$ cat src/rtl/dmem_pkg.sv
// Shared types and constants for the data-memory arbiter and its helpers.
package dmem_pkg;

   localparam int DMEM_ADDR_W = 12;
   localparam int DMEM_DATA_W = 32;

   // Arbiter state: idle, host waiting behind the CPU, or CPU held off for the host
   typedef enum logic [1:0] {
      IDLE = 2'd0,
      WAIT = 2'd1,
      HOLD = 2'd2
   } arb_state_e;

   // One memory access as presented to the single dmem port
   typedef struct packed {
      logic                   we;
      logic [DMEM_ADDR_W-1:0] addr;
      logic [DMEM_DATA_W-1:0] wdata;
   } dmem_req_t;

endpackage

$ cat src/rtl/starve_counter.sv
// 8-bit saturating counter of host-blocked cycles. hit_o looks at the value the
// counter is about to take, so the arbiter can register cpu_hold in the same
// cycle the threshold is reached.
module starve_counter #(
   parameter int unsigned MAX = 15
) (
   input  logic clk,
   input  logic rst_n,
   input  logic inc_i,
   input  logic clr_i,
   output logic hit_o
);

   localparam logic [7:0] MAX_C = 8'(MAX);

   logic [7:0] count_q;
   logic [7:0] count_d;

   // Next count: clear wins over increment, increment stops at 0xFF
   always_comb begin
      count_d = count_q;
      if (clr_i) begin
         count_d = 8'd0;
      end else if (inc_i && (count_q != 8'hFF)) begin
         count_d = count_q + 8'd1;
      end
      hit_o = (count_d >= MAX_C);
   end

   // Counter register
   always_ff @(posedge clk or negedge rst_n) begin
      if (!rst_n) begin
         count_q <= 8'd0;
      end else begin
         count_q <= count_d;
      end
   end

endmodule

$ cat src/rtl/dmem_arbiter.sv
// Shares the single-port data memory between the CPU MM stage and a host port.
// The CPU always wins; a starvation FSM raises cpu_hold so the host eventually
// gets a slot.
module dmem_arbiter
   import dmem_pkg::*;
#(
   parameter int unsigned ADDR_W     = DMEM_ADDR_W,
   parameter int unsigned DATA_W     = DMEM_DATA_W,
   parameter int unsigned STARVE_MAX = 15
) (
   input  logic              clk,
   input  logic              rst_n,
   input  logic              cpu_req,
   input  logic              cpu_we,
   input  logic [ADDR_W-1:0] cpu_addr,
   input  logic [DATA_W-1:0] cpu_wdata,
   output logic [DATA_W-1:0] cpu_rdata,
   output logic              cpu_hold,
   input  logic              host_req_valid,
   output logic              host_req_ready,
   input  logic              host_we,
   input  logic [ADDR_W-1:0] host_addr,
   input  logic [DATA_W-1:0] host_wdata,
   output logic              host_rsp_valid,
   output logic [DATA_W-1:0] host_rsp_data,
   output logic [ADDR_W-1:0] mem_addr,
   output logic              mem_we,
   output logic [DATA_W-1:0] mem_wdata,
   input  logic [DATA_W-1:0] mem_rdata,
   output logic              err_collision
);

   arb_state_e        state_q;
   logic              cpu_hold_q;
   logic              err_collision_q;
   logic              rsp_pend_q;
   logic              rsp_is_rd_q;
   logic [ADDR_W-1:0] addr_q;

   logic      accept;
   logic      cnt_inc;
   logic      cnt_clr;
   logic      cnt_hit;
   dmem_req_t cpu_r;
   dmem_req_t host_r;
   dmem_req_t grant_r;

   // Grant: CPU first, then an accepted host request, otherwise keep the address
   always_comb begin
      host_req_ready = !cpu_req;
      accept         = host_req_valid && host_req_ready;
      cpu_r          = '{we: cpu_we, addr: cpu_addr, wdata: cpu_wdata};
      host_r         = '{we: host_we, addr: host_addr, wdata: host_wdata};
      grant_r        = '{we: 1'b0, addr: addr_q, wdata: '0};
      if (cpu_req) begin
         grant_r = cpu_r;
      end else if (accept) begin
         grant_r = host_r;
      end
      mem_addr  = grant_r.addr;
      mem_we    = grant_r.we;
      mem_wdata = grant_r.wdata;
   end

   // Starvation counting: every blocked cycle outside HOLD counts; any accept
   // or an abandoned request resets the count
   always_comb begin
      cnt_inc = host_req_valid && !accept && (state_q != HOLD);
      cnt_clr = accept || !host_req_valid;
   end

   starve_counter #(
      .MAX (STARVE_MAX)
   ) u_starve_counter (
      .clk   (clk),
      .rst_n (rst_n),
      .inc_i (cnt_inc),
      .clr_i (cnt_clr),
      .hit_o (cnt_hit)
   );

   // Starvation FSM with registered cpu_hold
   always_ff @(posedge clk or negedge rst_n) begin
      if (!rst_n) begin
         state_q    <= IDLE;
         cpu_hold_q <= 1'b0;
      end else begin
         case (state_q)
            IDLE, WAIT: begin
               if (!host_req_valid || accept) begin
                  state_q    <= IDLE;
                  cpu_hold_q <= 1'b0;
               end else if (cnt_hit) begin
                  state_q    <= HOLD;
                  cpu_hold_q <= 1'b1;
               end else begin
                  state_q    <= WAIT;
                  cpu_hold_q <= 1'b0;
               end
            end
            HOLD: begin
               // A colliding CPU keeps the slot; the host keeps waiting in HOLD
               if (!host_req_valid || accept) begin
                  state_q    <= IDLE;
                  cpu_hold_q <= 1'b0;
               end else begin
                  state_q    <= HOLD;
                  cpu_hold_q <= 1'b1;
               end
            end
            default: begin
               state_q    <= IDLE;
               cpu_hold_q <= 1'b0;
            end
         endcase
      end
   end

   // Host response tracking, held address and sticky collision flag
   always_ff @(posedge clk or negedge rst_n) begin
      if (!rst_n) begin
         rsp_pend_q      <= 1'b0;
         rsp_is_rd_q     <= 1'b0;
         addr_q          <= '0;
         err_collision_q <= 1'b0;
      end else begin
         rsp_pend_q  <= accept;
         rsp_is_rd_q <= accept && !host_we;
         if (cpu_req || accept) begin
            addr_q <= grant_r.addr;
         end
         if (cpu_req && cpu_hold_q) begin
            err_collision_q <= 1'b1;
         end
      end
   end

   // Outputs: read data is only forwarded for host reads
   always_comb begin
      cpu_rdata      = mem_rdata;
      cpu_hold       = cpu_hold_q;
      err_collision  = err_collision_q;
      host_rsp_valid = rsp_pend_q;
      host_rsp_data  = (rsp_pend_q && rsp_is_rd_q) ? mem_rdata : '0;
   end

endmodule

$ cat config.mk
export PLATFORM = ihp-sg13g2
export DESIGN_NAME = dmem_arbiter
export DESIGN_NICKNAME = d
export VERILOG_FILES = /design/src/rtl/dmem_pkg.sv /design/src/rtl/starve_counter.sv /design/src/rtl/dmem_arbiter.sv
export SDC_FILE = /design/constraint.sdc
export NUM_CORES = 1
export LEC_CHECK = 0
export ABC_CLOCK_PERIOD_IN_PS = 1400
export BUFFER_PORTS_ARGS = -buffer_cell sg13g2_buf_2
export CAP_MARGIN = 10
export CORE_AREA = 25 25 127 130
export DETAILED_ROUTE_END_ITERATION = 10
export DIE_AREA = 0 0 152 155
export GPL_TIMING_DRIVEN = 0
export PLACE_DENSITY = 0.75
export SYNTH_ARGS = -nofsm -noshare
export SYNTH_HDL_FRONTEND = slang
export SYNTH_SLANG_ARGS = --single-unit
$ cat constraint.sdc
create_clock -name clk -period 1.4 [get_ports clk]
set_input_delay 0.21 -clock clk [delete_from_list [all_inputs] [get_ports clk]]
set_output_delay 0.21 -clock clk [all_outputs]
set_load 0.1 [all_outputs]
[Word-level counts from Yosys, hierarchy flattened]
Cells that the tools add are included.
Cells by class
  $add $sub $neg: 1
  magnitude comparators: 1
  reduce and logical (&&, ||, !) cells: 15
  mux-type cells: 13
  equality and inequality tests: 4
Operators by type and width (count)
  45-bit 2-to-1 mux: 2
  32-bit 2-to-1 mux: 1
  8-bit 2-to-1 mux: 2
  8-bit by 1-bit adder with 8-bit output (second input constant): 1
  8-bit by 4-bit greater-or-equal comparator with 1-bit output (second input constant): 1
  8-bit inequality test (second input constant): 1
  1-bit logical AND: 7
  2-bit 2-to-1 mux: 3
  1-bit logical NOT: 4
  2-bit case mux with 2 select lines: 1
  1-bit 2-to-1 mux: 3
  2-bit by 1-bit equality test with 1-bit output (second input constant): 1
  2-bit equality test (second input constant): 1
  2-bit logical NOT: 1
  1-bit logical OR: 2
  2-bit inequality test (second input constant): 1
  1-bit case mux with 2 select lines: 1
  2-bit OR reduction: 1
Word-level totals
  logic and storage cells: 41
  bits in registers: 26
  output and inout port bits: 113

[Logic depth before layout (Yosys ltp)]
Gate-level depths: netlist of the first run.
  depth in word-level cells: 12
  depth in mapped cells: 6
  depth with buffers taken out: 5

[Modules after synthesis]
A second synthesis of the first run with hierarchy kept.
Second synthesis, totals
  cells, all modules: 293
  area, all modules: 3940.9 um2
By module, submodules not included
  dmem_arbiter: seq. area each 832.8 um2, cells each 243, area an instance 3137.1 um2, instances 1
  starve_counter: seq. area each 391.9 um2, cells each 50, area an instance 803.8 um2, instances 1

[Worst setup path before layout of the first run]
No wires, ideal clock.
  kind: input -> output
  from: input port host_req_valid
  to: output port mem_addr[0]
  path slack: -0.134 ns
  data arrival time: 1.324 ns
  cell stages on the path: 4
  path buffers: 2
  cell sequence: buf_2 > buf_1 > a21oi_1 > o21ai_1
On the way
  longest elaborated chain between the ends: 3
RTL lines
  start: declaration: line dmem_arbiter.sv:19  | input logic host_req_valid,
  1-bit logical AND: line dmem_arbiter.sv:51  | accept = host_req_valid && host_req_ready;
  45-bit 2-to-1 mux: line dmem_arbiter.sv:57  | end else if (accept) begin
  45-bit 2-to-1 mux: line dmem_arbiter.sv:55  | if (cpu_req) begin
  end: declaration: line dmem_arbiter.sv:26  | output logic [ADDR_W-1:0] mem_addr,
Every way passes these cells.

[Worst setup path after layout of the first run]
Ends and elaborated chain as after synthesis.

==> flow_summary.yaml, run 1 <==
pwr:
  power_leakage_nw: 293
  vdd_drop_max_mv: 3.72
  powerDensity_mw_per_mm2: 380
drt:
  vias_per_cell: 5.20
  wl_per_cell_um: 30.6
  num_vias: 2920
  firstDrtPassIters: 4
  ant_nets: 0
  wirelength_um: 17200
  drtIter0Drc: 156
  drcViolationCount: 0
sta:
  relSlewSlack_pct: 90.6
  period_minus_slack_ns: 1.32
  setup_violations: 0
  post-route-period-util_pct: 94.4
  finalMaxSlewViolations: 0
  setup_slack_ns: 0.0781
  drv_fanout: 0
  skew_ns: 0.00239
  hold_violations: 0
  tightest_slew_ns: 0.236
  max_freq_ghz: 0.756
cts:
  clockBufferDepth: 2
  cts.sinks: 25
  clockRootBuffer: "buf_4"
  cts_tree: "done"
  clk_latency_ns: 0.19
  hold_buffers: 0
  clk_pin_slew_ns: 0.05
  cts_buffers: 5
  h-tree-depth: 2
grt:
  grt_max_degree: 9
  overflow: 0
  antenna_found_initial: 0
  grt_pass1_wl_um: 23800
  grt_pass1_vias: 2969
  gr-usage-all-layers_pct: 9.27
synthesis:
  postSynthCellCount: 293
  synth_area_mm2: 0.00352
  synth_cell_types: 25
  yosys.area_share.simple_pct: 23.8
  yosysWarnings: 1
  synth_nets: 419
  synth_area_per_cell_um2: 12.0
  synth.area.mux_share_pct: 0
  ys.flop_type: "dfrbpq_1"
  synth_compound_area_share_pct: 24.2
  synth_comb_area_leader: "compound AO/OA/AOI/OAI gates"
  synth_xor_area_share_pct: 0
  yosys_register_bits: 25
  seq_area_frac_synth_pct: 34.8
floorplanning:
  die_h_um: 155
  die_w_um: 152
  initial_core_util_pct: 34.1
  rows: 27
  boundaryPins: 239
  die-area_mm2: 0.0236
  tap_cells: 0
  core_mm2: 0.0103
placement:
  pre_cts_ws_ns: -0.290
  routabilityCongestion: 0.626
  placement.io_buffers: 237
  dpl.cell_count: 552
  dp_hpwl_um: 14700
final_layout:
  antennaDiodeCount: 0
  drive_gt1_share_pct: 47.6
  final_cell_mix: "buf_2 (184), buf_1 (55), buf_4 (49), inv_1 (42), and2_1 (37)"
  regArea_mm2: 0.00122
  final_nets: 686
  final_core_util_pct: 64.3
  num-fill-cells: 557
  area_growth_pct: 88.8
  final_cells: 561
  layout_commonest_cell: "buf_2"
  multiInputGateArea_mm2: 0.00169
flow_run:
  maxCapViolations: 0
critical_path:
  setup.worst_path.end_class: "output pin"
  crit_path_max_fanout: 8
  arrival_ns: 1.11
  worstPathRequired_ns: 1.19
  start_kind: "input port"
  reg2reg_to: "state_q[0]$_DFF_PN0_"
  path_class: "input port to output pin"
  timing.rr.start: "u_starve_counter.count_q[1]$_DFF_PN0_"
  cp-endpoint: "mem_addr[0]"
  startpoint: "host_req_valid"
  r2r_setup_slack_ns: 0.23
  reg2regPathDepth: 6
outcome:
  status: "complete, no violations"
worst_hold_path:
  worst_hold_path_type: "input port to register"
[cells in the mapped netlist, types with 3 or more instances]
| cell type | number | area share [%] |
|---|---|---|
| a21o_1 | 3 | 1.1 |
| nor2_1 | 6 | 1.2 |
| a21oi_1 | 20 | 5.2 |
| buf_1 | 50 | 10 |
| a22oi_1 | 33 | 10 |
| inv_1 | 39 | 6.0 |
| and2_1 | 37 | 9.5 |
| nand3_1 | 3 | 0.77 |
| nor2b_1 | 15 | 3.9 |
| dfrbpq_1 | 25 | 35 |
| o21ai_1 | 27 | 7.0 |
| nor3_1 | 3 | 0.77 |
| nand2_1 | 17 | 3.5 |
[sequential cells by signal, summed over array words and instances, names as in the netlist]
| signal | flops |
|---|---|
| host_rsp_valid | 1 |
| addr_q | 12 |
| err_collision | 1 |
| rsp_is_rd_q | 1 |
| u_starve_counter.count_q | 8 |
| cpu_hold | 1 |
| state_q | 1 |
[repair_timing]
item | in CTS | in global routing
setup buffers | 0 | 2
resized for setup | 73 | 33
setup endpoints to repair | 48 | 63
pin swaps | 0 | 0
[cells by family (layout without fill, tap and decap cells)]
kind of cell,Yosys count,count (layout)
AOI/OAI and AO/OA,85,85
buffers and inverters,91,359
DFF,25,25
and+or+nand+nor,92,92
[area by class of cell]
class,instances,area share [%]
clock buffers,5,1.09
flip-flops and latches,25,18.4
clock inverters,3,0.245
plain buffers,51,7.58
repair buffers,261,44.1
inverters,39,3.19
multi-input cells,177,25.4
[layer usage]
layer / part of all wire [%] / global-route usage [%] / wire length [um] / vias up
Metal1: - / - / - / 1494
Metal2: 55 / 24.1 / 9390 / 1344
Metal3: 41 / 14.1 / 7110 / 82
Metal4: 3.8 / 0.213 / 655 / 0
Metal5: 0 / 0 / 0 / -
[through the flow]
step	power [W]	hold slack (ns)	instance area (um^2)	TNS [ns]
after floorplan	0.00181	0.263	3630	-0.911
after global placement	0.00211	0.275	5780	-2.51
after CTS	0.00252	0.137	6480	0
after detailed placement	0.00213	0.279	5940	-8.28
final	0.00253	0.142	6650	0
after global routing	0.00261	0.141	6650	-0.00586
[worst max-delay path, cell delays in order]
cell,delay (ns)
buf_16,0.05
buf_4,0.12
buf_16,0.08
buf_1,0.17
a21oi_1,0.13
o21ai_1,0.11
buf_2,0.24
[power breakdown]
group | total (W) | switching [W] | internal [W]
Combinational | 0.00120 | 0.000821 | 0.000378
Sequential | 0.00103 | 0.0000157 | 0.00102
Clock | 0.000295 | 0.000157 | 0.000139
[worst min path at each step]
stage | to | start | depth (start not counted)
finish | rsp_is_rd_q$_DFF_PN0_ | host_we | 2
global route | rsp_is_rd_q$_DFF_PN0_ | host_we | 2
detailed placement | err_collision$_DFFE_PN0P_ | err_collision$_DFFE_PN0P_ | 1
floorplan | rsp_is_rd_q$_DFF_PN0_ | host_we | 1
global placement | err_collision$_DFFE_PN0P_ | err_collision$_DFFE_PN0P_ | 1
CTS | rsp_is_rd_q$_DFF_PN0_ | host_we | 2
Power figures use the tool's default switching activity.
==> run 2, diff against run 1 <==
--- a/config.mk
+++ b/config.mk
@@ -13,6 +13,7 @@
 export DIE_AREA = 0 0 152 155
 export GPL_TIMING_DRIVEN = 0
 export PLACE_DENSITY = 0.75
+export RECOVER_POWER = 50
 export SYNTH_ARGS = -nofsm -noshare
 export SYNTH_HDL_FRONTEND = slang
 export SYNTH_SLANG_ARGS = --single-unit
==> flow_summary.yaml, run 2 (synthesis gave the netlist of run 1 again) <==
sta:
  setup_violations: 0
  holdWs_ns: 0.143
  drv_fanout: 0
  hold_violations: 0
  post-route-period-util_pct: 93.4
  skew_ns: 0.00242
  period_minus_slack_ns: 1.31
  max_freq_ghz: 0.765
  relSlewSlack_pct: 81.7
  tightest_slew_ns: 0.460
  setup_slack_ns: 0.0920
  finalMaxSlewViolations: 0
  final.setup.tns_ns: 0
grt:
  grt_pass1_wl_um: 23800
  overflow: 0
  grt_pass1_vias: 2969
  gr-usage-all-layers_pct: 9.27
  grt_max_degree: 9
  antenna_found_initial: 0
cts:
  clk_pin_slew_ns: 0.05
  cts.sinks: 25
  clockRootBuffer: "buf_4"
  clockBufferDepth: 2
  h-tree-depth: 2
  cts_tree: "done"
  clk_latency_ns: 0.19
  cts_buffers: 5
  hold_buffers: 0
critical_path:
  worst_path_most_repeated_cell: "buf_16"
  start_kind: "input port"
  slowest_stage: "buf_2"
  slowest_delay_ns: 0.24
  critPathTopFamily: "buffers and inverters"
  worstPathRequired_ns: 1.19
  arrival_ns: 1.10
  crit_path_max_fanout: 8
  path_class: "input port to output pin"
  path_cells: "buf_16 > buf_4 > buf_16 > buf_1 > a21oi_1 > o21ai_1 > buf_2"
  setup.worst_path.end_class: "output pin"
  critPathBufInv: 5
outcome:
  status: "complete, no violations"
pwr:
  power_leakage_nw: 293
  total_power_w: 0.00251
  powerDensity_mw_per_mm2: 381
  vdd_drop_max_mv: 3.74
final_layout:
  num-fill-cells: 580
  drive_gt1_share_pct: 41.0
  top_regs: "addr_q x12, u_starve_counter.count_q x8"
  final_cell_area_mm2: 0.00658
  largest_reg_flops: 12
  final_nets: 686
  regArea_mm2: 0.00122
  multiInputGateArea_mm2: 0.00169
  layout_commonest_cell: "buf_2"
  area_growth_pct: 86.9
  regMostFlops: "addr_q"
  final_cell_mix: "buf_2 (148), buf_1 (91), buf_4 (49), inv_1 (42), and2_1 (38)"
  antennaDiodeCount: 0
drt:
  ant_nets: 0
  firstDrtPassIters: 5
  wl_per_cell_um: 30.5
  drcViolationCount: 0
  drtIter0Drc: 187
  wirelength_um: 17100
  num_vias: 2916
  vias_per_cell: 5.20
floorplanning:
  core_mm2: 0.0103
  rows: 27
  tap_cells: 0
  initial_core_util_pct: 34.1
  die_w_um: 152
  die_h_um: 155
  boundaryPins: 239
  die-area_mm2: 0.0236
placement:
  routabilityCongestion: 0.626
  pre_cts_ws_ns: -0.290
  placement.io_buffers: 237
  dpl_cell_area_mm2: 0.00594
  dp_hpwl_um: 14700
worst_hold_path:
  worst_hold_path_type: "input port to register"
flow_run:
  maxCapViolations: 0
run 2: layer usage:
| layer | track usage [%] | vias up | wire length [um] |
|---|---|---|---|
| Metal5 | 0 | - | 0 |
| Metal4 | 0.213 | 0 | 445 |
| Metal3 | 14.1 | 78 | 7060 |
| Metal2 | 24.1 | 1344 | 9600 |
| Metal1 | - | 1494 | - |
run 2: final timing paths:
| check | start | to | slack, ns | cells after the start |
|---|---|---|---|---|
| min reg2reg | err_collision$_DFFE_PN0P_ | err_collision$_DFFE_PN0P_ | 0.29 | 1 |
| max reg2reg | u_starve_counter.count_q[1]$_DFF_PN0_ | state_q[0]$_DFF_PN0_ | 0.22 | 6 |
| min | host_we | rsp_is_rd_q$_DFF_PN0_ | 0.14 | 2 |
| max | host_req_valid | mem_addr[0] | 0.09 | 7 |
| max in group asynchronous | rst_n | addr_q[2]$_DFFE_PN0P_ | 0.53 | 4 |
| min in group asynchronous | rst_n | u_starve_counter.count_q[2]$_DFF_PN0_ | 0.34 | 2 |
run 2: final cells by class:
type | instances | share of cell area, %
Timing Repair Buffer | 261 | 43.5
Multi-Input combinational cell | 177 | 25.7
Sequential cell | 25 | 18.6
Buffer | 51 | 7.66
Inverter | 39 | 3.22
Clock buffer | 5 | 1.10
Clock inverter | 3 | 0.248
run 2: through the flow:
stage	util, %	std cells
after global routing	63.7	561
final	63.7	561
after global placement	55.9	530
after detailed placement	57.5	552
after floorplan	-	293
after CTS	62.7	560
run 2: repair_timing:
| item | CTS | global route |
|---|---|---|
| endpoints found under the setup margin | 48 | 63 |
| gates resized for setup | 73 | 33 |
| setup buffers | 0 | 2 |
run 2: power breakdown:
| group | switching, W | internal [W] | total, W |
|---|---|---|---|
| sequential | 0.0000155 | 0.00102 | 0.00103 |
| combinational | 0.000820 | 0.000364 | 0.00118 |
| clock | 0.000156 | 0.000139 | 0.000295 |
